--- config.mk ---
export PLATFORM = asap7
export DESIGN_NAME = cdc_sync_multi
export DESIGN_NICKNAME = d
export VERILOG_FILES = /design/src/rtl/cdc_sync_multi.sv
export SDC_FILE = /design/constraint.sdc
export NUM_CORES = 1
export LEC_CHECK = 0
export ABC_AREA = 0
export BUFFER_PORTS_ARGS = -buffer_cell BUFx2_ASAP7_75t_R
export CAP_MARGIN = 25
export CORE_MARGIN = 0.5
export CORE_UTILIZATION = 33
export CORNER = BC
export CTS_BUF_LIST = BUFx8_ASAP7_75t_R
export CTS_CLUSTER_SIZE = 16
export DETAILED_ROUTE_END_ITERATION = 12
export GPL_ROUTABILITY_DRIVEN = 1
export HOLD_SLACK_MARGIN = 15.0
export PLACE_DENSITY = 0.66
export SKIP_CTS_REPAIR_TIMING = 1
export SLEW_MARGIN = 25
export SYNTH_ARGS = -nofsm -noshare
export SYNTH_HDL_FRONTEND = slang
export SYNTH_SLANG_ARGS = --single-unit
--- constraint.sdc ---
# times in ps, capacitances in fF
create_clock -name clk_out -period 270 [get_ports clk_out]
set_input_delay 0 -clock clk_out [delete_from_list [all_inputs] [get_ports clk_out]]
set_output_delay 0 -clock clk_out [all_outputs]
set_load 1 [all_outputs]
--- src/rtl/cdc_sync_multi.sv ---
// Multi-channel level synchronizer into the clk_out domain with an optional
// stability filter, level/toggle event pulses and sticky event flags.
module cdc_sync_multi #(
  parameter int unsigned          CHANNELS    = 4,
  parameter int unsigned          STAGES      = 2,
  parameter int unsigned          FILT_CYCLES = 0,
  parameter logic [CHANNELS-1:0]  RESET_VAL   = {CHANNELS{1'b0}}
) (
  input  logic                clk_out,
  input  logic                rst_n,
  input  logic [CHANNELS-1:0] async_in,
  input  logic [CHANNELS-1:0] toggle_mode,
  input  logic [CHANNELS-1:0] evt_clr,
  output logic [CHANNELS-1:0] level_out,
  output logic [CHANNELS-1:0] rise_pulse,
  output logic [CHANNELS-1:0] fall_pulse,
  output logic [CHANNELS-1:0] evt_sticky
);

  localparam int unsigned CNT_W = (FILT_CYCLES > 0) ? $clog2(FILT_CYCLES + 1) : 1;
  localparam logic [CNT_W-1:0] CNT_MAX = CNT_W'(FILT_CYCLES);

  if (STAGES < 2) begin : g_stages_check
    $error("cdc_sync_multi: STAGES must be >= 2");
  end

  logic [STAGES-1:0][CHANNELS-1:0] chain_q, chain_d;
  logic [CHANNELS-1:0][CNT_W-1:0]  cnt_q, cnt_d;
  logic [CHANNELS-1:0]             level_q, level_d;
  logic [CHANNELS-1:0]             rise_q, rise_d;
  logic [CHANNELS-1:0]             fall_q, fall_d;
  logic [CHANNELS-1:0]             sticky_q, sticky_d;
  logic [CHANNELS-1:0]             sync_s;
  logic [CHANNELS-1:0]             change_s;

  assign chain_d = {chain_q[STAGES-2:0], async_in};
  assign sync_s  = chain_q[STAGES-1];

  // Stability filter: level_q only moves after FILT_CYCLES+1 consecutive differing samples.
  always_comb begin
    level_d = level_q;
    cnt_d   = cnt_q;
    for (int i = 0; i < CHANNELS; i++) begin
      if (sync_s[i] == level_q[i]) begin
        cnt_d[i] = '0;
      end else if (cnt_q[i] == CNT_MAX) begin
        level_d[i] = sync_s[i];
        cnt_d[i]   = '0;
      end else begin
        cnt_d[i] = cnt_q[i] + CNT_W'(1);
      end
    end
  end

  // Pulses are computed from the upcoming level change so they appear with the new level.
  always_comb begin
    change_s = level_d ^ level_q;
    rise_d   = change_s & (toggle_mode | level_d);
    fall_d   = change_s & ~toggle_mode & ~level_d;
    sticky_d = (sticky_q & ~evt_clr) | rise_q | fall_q;
  end

  // State registers with synchronous active-low reset.
  always_ff @(posedge clk_out) begin
    if (!rst_n) begin
      chain_q  <= {STAGES{RESET_VAL}};
      cnt_q    <= '0;
      level_q  <= RESET_VAL;
      rise_q   <= '0;
      fall_q   <= '0;
      sticky_q <= '0;
    end else begin
      chain_q  <= chain_d;
      cnt_q    <= cnt_d;
      level_q  <= level_d;
      rise_q   <= rise_d;
      fall_q   <= fall_d;
      sticky_q <= sticky_d;
    end
  end

  assign level_out  = level_q;
  assign rise_pulse = rise_q;
  assign fall_pulse = fall_q;
  assign evt_sticky = sticky_q;

endmodule

==> results of run 1 <==
layout make-up:
type	instances	area [sq um]	area share (%)
Sequential cell	28	8.16	38.7
Multi-Input combinational cell	40	3.97	18.8
Inverter	21	1.05	4.98
Clock buffer	4	0.700	3.32
Timing Repair Buffer	78	5.69	27.0
Tap cell	46	1.34	6.36
Tie cell	4	0.175	0.830
worst max-delay path: stages, from the launching register on:
cell and delay (ps):
DFFHQNx1 38, OA211x2 29, BUFx2 14, NOR2x1 6, BUFx2 14
cells by family (layout without fill, tap and decap cells):
kind of cell           count (synthesis)  after routing  synth area share (%)
DFF                                   28             28                  61.1
and+or+nand+nor                       28             28                  19.2
buffers and inverters                 22            103                  8.94
AOI/OAI and AO/OA                     12             12                  10.5
other                                  1              4                 0.327
how the worst max path moves through the flow:
stage,endpoint,cells after the start
final,evt_sticky[3],4
after global placement,rise_pulse[1],3
after global routing,evt_sticky[2],4
after CTS,level_out[3],2
after floorplan,rise_pulse[2],3
after detailed placement,rise_pulse[0],3
placed cells by master (no fill, tap or decap):
cell,Yosys,final
INVx1,16,16
INVx3,4,4
BUFx8,0,4
DFFHQNx1,28,28
AND2x2,4,4
AND3x1,4,4
AND5x1,4,4
NOR2x1,12,12
TIELOx1,1,4
OA211x2,12,12
INVx2,1,1
NAND2x1,4,4
BUFx2,0,78
stage by stage:
stage / util (%) / setup WS (ps) / power (mW)
finish: 53.7 / 163 / 0.316
global route: 53.7 / 159 / 0.324
CTS: 44.6 / 168 / 0.305
detailed placement: 42.8 / 169 / 0.194
global placement: 42.8 / 171 / 0.194
floorplan: - / 171 / 0.185
flip-flops by register name, indices dropped and copies added, names as in the netlist:
signal      flops
chain_d         4
evt_sticky      4
rise_pulse      4
sync_s          4
cnt_q           4
level_out       4
fall_pulse      4
report_power, final:
part,total [mW],internal (mW),switching (mW)
registers,0.166,0.162,0.00478
logic,0.0366,0.0231,0.0134
clock network,0.113,0.0672,0.0460
total,0.316,0.252,0.0642
routing by layer:
layer / wire [um] / share of wire, %
M2: 73 / 37
M3: 107 / 54
M4: 12 / 6.0
M5: 6 / 3.0
M6: 0 / 0
M7: 0 / 0
==> flow_summary.json, run 1 <==
{
  "crit_start": "fall_pulse[3]",
  "critical_path.max_fanout": 2,
  "syn_to_final_growth_pct": 57.7,
  "setup_tns_ps": 0,
  "grt_util_m2_pct": 8.78,
  "grt_first_pass_wirelength_um": 289,
  "period_share_pct": 39.7,
  "synth_top_area_cell": "DFFHQNx1",
  "r2r_start": "fall_pulse[3]",
  "setup_violations": 0,
  "worstPathArrival_ps": 136,
  "leakage_nw": 12.3,
  "timing.slew.headroom_pct": 87.4,
  "cts_sinks": 28,
  "viasPerCell": 4.61,
  "fp-row-count": 23,
  "syn-cell-area_sq_um": 13.4,
  "cts.path.max_buffers": 2,
  "ys_top_cells_by_count": "DFFHQNx1 (28), INVx1 (16), NOR2x1 (12), OA211x2 (12)",
  "r2r_setup_slack_ps": 163,
  "power_density_nw_per_um2": 15000,
  "critPathKind": "reg -> reg",
  "rsz0062_at_grt": "false",
  "syn_avg_cell_area_sq_um": 0.147,
  "synth_area_leaders": "DFFHQNx1 (61%), OA211x2 (10%), NOR2x1 (7.9%)",
  "drive_gt1_share_pct": 58.9,
  "hold_class": "in -> reg",
  "fin_skew_ps": 1.14,
  "die_h_um": 7.37,
  "finalNonFillerCells": 221,
  "async_flop_share_pct": 0,
  "grt-ovfl-total": 0,
  "grtUsageTotal_pct": 4.31,
  "use_m3_pct": 8.70,
  "gp_congestion": 0.483,
  "antenna_left": 0,
  "final_area_sq_um": 21.1,
  "fmax_mhz": 9340,
  "end_kind": "flop",
  "htreeDepth": 1,
  "clock_tree.root_cell": "BUFx8",
  "cts_buffers": 3,
  "synth-seq-cells": 28,
  "worst_pin_slew_ps": 40.3,
  "fin_nets": 190,
  "synthCells": 91,
  "wirelength_um": 200,
  "fp.dieArea_sq_um": 54.2,
  "start_util_pct": 34.1,
  "maxCapViolCount": 0,
  "insertion_delay_ps": 35,
  "grt_max_degree": 18,
  "ys.flop_type": "DFFHQNx1",
  "fillers": 196,
  "die_x_um": 7.37,
  "first_iter_violations": 5,
  "worstReg2RegEnd": "evt_sticky[3]",
  "drc": 0,
  "hold_end": "sync_s[1]",
  "ys_warn_count": 1,
  "rr_worst_depth": 4,
  "dr.pass1.iters": 2,
  "place_area_sq_um": 16.8,
  "yosysUniqueCellTypes": 12,
  "period_minus_slack_ps": 107,
  "ios": 30,
  "grt_pass1_vias": 788,
  "post_drt_wl_per_cell_um": 0.905,
  "dp.cells": 168,
  "cts_tree": "built",
  "path_clk_slew_ps": 14,
  "num_vias": 1019,
  "dp_hpwl_um": 136,
  "whs_ps": 17.5,
  "yosysSeqAreaShare_pct": 61.1,
  "min_from": "rst_n",
  "post-synth-top-area-fraction_pct": 61.1,
  "antenna_cells": 0,
  "synth.most_common_cell": "DFFHQNx1",
  "final_hold_viol_count": 0,
  "grt-busiest-layer": "M2",
  "slew_violations": 0,
  "status": "complete, no violations",
  "start_kind": "flop",
  "worst_ep_required_time_ps": 299,
  "hold_depth": 4,
  "io_buffers": 29,
  "m4_usage_pct": 1.95,
  "peakVddDrop_mv": 4.01,
  "core_sq_um": 39.2
}
Power figures use the tool's default switching activity.
==> run 2, diff against run 1 <==
Settings changed: ABC_AREA 0 to 1, PLACE_DENSITY 0.66 to 0.65.
Clock period 270 ps to 110 ps, I/O delays scaled along.
==> run 2 against run 1 <==
  * Clock skew rose by 0.47 ps
  * Worst setup slack got worse by 160 ps
  * Combinational power rose to 3.4 times the previous value
  * Register-to-register slack got worse by 160 ps
  * Die area rose by 19%
  * Sequential share of layout area fell by 4.9 points
  * First-iteration DRC count fell by 40%
  * Utilization fell by 2.4 points
  * Sequential power rose by 150%
  * Synthesized area rose by 22%
  * Cell count rose by 13%
  * Clock power rose by 150%
  * Critical path type is now reg -> out
  * Critical endpoint is now level_out[3]
==> flow_summary.json, run 2 <==
{
  "status": "complete, no violations",
  "drive_gt1_share_pct": 59.8,
  "worst_pin_slew_ps": 40.4,
  "end_kind": "output pin",
  "dr.pass1.iters": 3,
  "cts_tree": "built",
  "grtUsageTotal_pct": 4.01,
  "antenna_cells": 0,
  "gp_congestion": 0.478,
  "cts_sinks": 28,
  "path_clk_slew_ps": 14,
  "ys.flop_type": "DFFHQNx1",
  "maxCapViolCount": 0,
  "post_drt_wl_per_cell_um": 0.876,
  "fillers": 248,
  "start_kind": "flop",
  "final_util_pct": 51.4,
  "fin_total_pwr_uw": 819,
  "worstPathArrival_ps": 109,
  "peakVddDrop_mv": 8.25,
  "yosysSeqAreaShare_pct": 50.2,
  "critical_path.max_fanout": 4,
  "setup_violations": 0,
  "antenna_left": 0,
  "clock_tree.root_cell": "BUFx8",
  "timing.slew.headroom_pct": 87.4,
  "fp.dieArea_sq_um": 64.3,
  "async_flop_share_pct": 0,
  "cts.path.max_buffers": 2,
  "fin_skew_ps": 1.61,
  "htreeDepth": 1,
  "wirelength_um": 218,
  "period_minus_slack_ps": 109,
  "syn-cell-area_sq_um": 16.3,
  "post-synth-top-area-fraction_pct": 50.2,
  "final_cell_mix": "BUFx2 (75), DFFHQNx1 (27), INVx1 (19), NAND2x1 (12), NOR2x1 (9)",
  "layout_commonest_cell": "BUFx2",
  "synth_area_leaders": "DFFHQNx1 (50%), NOR2x2 (7.2%), NAND2x1 (6.5%)",
  "ys_top_cells_by_count": "DFFHQNx1 (28), INVx1 (19), NAND2x1 (12)",
  "fp-row-count": 25,
  "dp.cells": 197,
  "finalNonFillerCells": 249,
  "first_iter_violations": 3,
  "grt-ovfl-total": 0,
  "synth-seq-cells": 28,
  "final_hold_viol_count": 0,
  "io_buffers": 29,
  "dp_hpwl_um": 157,
  "hold_class": "in -> reg",
  "leakage_nw": 14.4,
  "syn_to_final_growth_pct": 48.5,
  "synth_top_area_cell": "DFFHQNx1",
  "syn_avg_cell_area_sq_um": 0.141,
  "rsz0062_at_grt": "true",
  "ys_warn_count": 1,
  "place_ws_ps": -1.52,
  "power_density_nw_per_um2": 33900,
  "die_h_um": 8.02,
  "ios": 30,
  "viasPerCell": 4.32,
  "die_x_um": 8.02,
  "insertion_delay_ps": 35,
  "wl_m3_um": 116,
  "start_util_pct": 34.6,
  "grt_max_degree": 16,
  "setup_ws_ps": 0.736,
  "grt_first_pass_wirelength_um": 333,
  "synth.most_common_cell": "DFFHQNx1",
  "synthCells": 115,
  "yosysUniqueCellTypes": 21,
  "fmax_mhz": 9150,
  "critPathKind": "reg -> out",
  "core_sq_um": 47.0,
  "worst_ep_required_time_ps": 110,
  "fin_nets": 214,
  "grt_pass1_vias": 952,
  "cts_buffers": 3,
  "drc": 0,
  "period_share_pct": 99.3,
  "slew_violations": 0,
  "num_vias": 1075,
  "wl_m2_um": 75,
  "wl_m4_um": 13
}
==> run 2: cell types whose count changed in the layout (fill, tap and decap cells not counted), sizes merged, moves of 5 or more <==
| cell | delta |
|---|---|
| INV | +5 |
| NAND2 | +12 |
| NOR2 | +5 |
| OA211 | -12 |
==> run 2: path summary, 6_finish.rpt <==
| check | to | slack [ps] | cells after the start | startpoint |
|---|---|---|---|---|
| setup reg to reg | fall_pulse[3] | 4 | 5 | level_out[3] |
| hold reg to reg | sync_s[0] | 33 | 1 | chain_d[4] |
| setup / recovery | level_out[3] | 0.7 | 2 | level_out[3] |
| hold / removal | rise_pulse[0] | 18 | 6 | toggle_mode[0] |
==> run 2: through the flow <==
step	hold WS, ps	area [sq um]	setup TNS [ps]
2_1_floorplan	0.00838	16.4	0
3_3_place_gp	13.8	19.9	0
3_5_place_dp	13.8	19.9	-1.52
4_1_cts	-24.6	20.6	-2.47
5_1_grt	18.5	24.2	-1.87
6_report	17.9	24.2	0
==> run 2: worst max-delay path, cell delays in order (launching register included) <==
cell      delay (ps)
DFFHQNx2          53
INVx3              8
BUFx3             13
==> run 2: power by group <==
part / leakage (nW) / internal (mW) / switching [mW]
logic: 9.27 / 0.0706 / 0.0554
registers: 4.55 / 0.399 / 0.0154
clock network: 0.609 / 0.165 / 0.114
==> run 2: area by class of cell <==
cell class | count | area, sq um | share of cell area, %
Sequential cell | 28 | 8.18 | 33.9
Inverter | 26 | 1.25 | 5.19
Tap cell | 50 | 1.46 | 6.03
Tie cell | 4 | 0.175 | 0.724
Multi-Input combinational cell | 59 | 6.66 | 27.6
Clock buffer | 4 | 0.700 | 2.90
Timing Repair Buffer | 78 | 5.73 | 23.7
==> run 2: cells by family after synthesis <==
kind of cell | count (synthesis) | synth area share [%]
other | 1 | 0.269
buffers and inverters | 27 | 8.60
AOI/OAI and AO/OA | 9 | 6.09
xor gates and xnor gates | 3 | 3.05
DFF | 28 | 50.2
and+or+nand+nor | 47 | 31.8
==> run 2: metal layers <==
layer / part of all wire, % / vias to the layer above / track usage [%]
M4: 6.0 / 18 / 1.39
M3: 53 / 39 / 8.27
M5: 5.5 / 0 / 2.58
M1: - / 492 / -
M7: 0 / - / 0
M2: 34 / 526 / 7.26
M6: 0 / 0 / 0
==> run 3, diff against run 2 <==
Settings changed: BUFFER_PORTS_ARGS -buffer_cell BUFx2_ASAP7_75t_R to -buffer_cell BUFx4_ASAP7_75t_R.
==> run 3 against run 2 <==
  * The flow now finishes with violations (negative setup slack)
  * Sequential share of layout area decreased by 0.99 points
  * Global-route usage hardly changed
  * Critical path depth increased by 2
  * Clock skew down 0.28 ps
  * Largest power group unchanged
  * Highest routed layer unchanged
==> flow_summary.json, run 3 (synthesized netlist as in run 2, its figures left out) <==
{
  "status": "finished with violations",
  "violations": "negative setup slack",
  "wl_m3_um": 115,
  "fp-row-count": 25,
  "hold_class": "in -> reg",
  "whs_ps": 14.2,
  "core_sq_um": 47.0,
  "critPathKind": "reg -> reg",
  "wirelength_um": 219,
  "multi_input_area_sq_um": 6.72,
  "timing.slew.headroom_pct": 87.5,
  "insertion_delay_ps": 35,
  "htreeDepth": 1,
  "num_vias": 1081,
  "die_x_um": 8.02,
  "start_kind": "flop",
  "setup_ws_ps": -0.341,
  "path_delay_family": "flip-flops",
  "cts.path.max_buffers": 2,
  "first_iter_violations": 0,
  "end_kind": "flop",
  "slew_violations": 0,
  "antenna_cells": 0,
  "fp.dieArea_sq_um": 64.3,
  "die_h_um": 8.02,
  "layout_commonest_cell": "BUFx2",
  "dp_hpwl_um": 153,
  "dr.pass1.iters": 1,
  "crit_chain": "BUFx3 > OR2x6 > NAND3x2 > NOR2x2",
  "drive_gt1_share_pct": 59.7,
  "fin_total_pwr_uw": 828,
  "worstPathArrival_ps": 144,
  "finalNonFillerCells": 246,
  "grt_first_pass_wirelength_um": 336,
  "viasPerCell": 4.39,
  "dp.cells": 196,
  "post_drt_wl_per_cell_um": 0.890,
  "cts_tree": "built",
  "critical_path.max_fanout": 4,
  "path_clk_slew_ps": 14,
  "fmax_mhz": 9060,
  "timing.critical_path.buf_inv": 1,
  "setup_tns_ps": -0.666,
  "worst_pin_slew_ps": 40.1,
  "setup_violations": 2,
  "wl_m2_um": 85,
  "fin_nets": 211,
  "fin_skew_ps": 1.33,
  "period_minus_slack_ps": 110,
  "place_area_sq_um": 20.7,
  "slowest_delay_ps": 51,
  "fillers": 239,
  "ios": 30,
  "period_share_pct": 100,
  "seqCellArea_sq_um": 8.18,
  "leakage_nw": 15.6,
  "final_area_sq_um": 24.9,
  "syn_to_final_growth_pct": 53.0,
  "grt_max_degree": 18,
  "antenna_left": 0,
  "r2r_setup_slack_ps": -0.3,
  "grtUsageTotal_pct": 3.96,
  "drc": 0,
  "clock_tree.root_cell": "BUFx8",
  "gp_congestion": 0.494,
  "place_ws_ps": -0.851,
  "io_buffers": 29,
  "maxCapViolCount": 0,
  "cts_sinks": 28,
  "grt-ovfl-total": 0,
  "worst_ep_required_time_ps": 144,
  "grt_pass1_vias": 917,
  "peakVddDrop_mv": 10.3,
  "final_util_pct": 52.9,
  "final_cell_mix": "BUFx2 (42), DFFHQNx1 (27), BUFx4 (27), INVx1 (19), NAND2x1 (11)",
  "final_hold_viol_count": 0,
  "power_density_nw_per_um2": 33300,
  "rsz0062_at_grt": "true",
  "wl_m4_um": 8,
  "crit_slowest_cell": "DFFHQNx2",
  "cts_buffers": 3,
  "start_util_pct": 34.6
}
## run 3: changes by cell type in the layout (fill, tap and decap cells not counted)
cell | previous run | this run
BUFx2 | 75 | 42
BUFx4 | 0 | 27
BUFx4f | 0 | 2
BUFx3 | 3 | 4
NAND2x1 | 12 | 11
NAND2x2 | 4 | 5
## run 3: worst min-delay path, stage by stage
cell and delay [ps]:
BUFx2 10, BUFx4 23, OA21x2 14, BUFx2 12
## run 3: worst paths after layout
path / startpoint / end / cells past startpoint
setup reg to reg: level_out[3] / rise_pulse[3] / 4
hold reg to reg: chain_d[7] / sync_s[3] / 1
setup / recovery: level_out[3] / rise_pulse[3] / 4
hold / removal: rst_n / evt_sticky[3] / 4
## run 3: metal layers
metal | up-vias | part of all wire (%) | global-route usage (%)
M2 | 544 | 39 | 7.84
M3 | 36 | 53 | 8.12
M7 | - | 0 | 0
M1 | 485 | - | -
M5 | 0 | 4.1 | 2.25
M6 | 0 | 0 | 0
M4 | 16 | 3.7 | 1.01
## run 3: report_power, final
group          total, mW  switching, mW  internal, mW
clock              0.277          0.112         0.165
sequential         0.414         0.0149         0.399
combinational      0.137         0.0565        0.0809
## run 3: layout make-up
cell class              count  area share, %
clock buffers               4           2.81
tie cells                   4          0.703
multi-input cells          59           27.0
repair buffers             75           25.7
well taps                  50           5.86
flip-flops and latches     28           32.9
inverters                  26           5.04
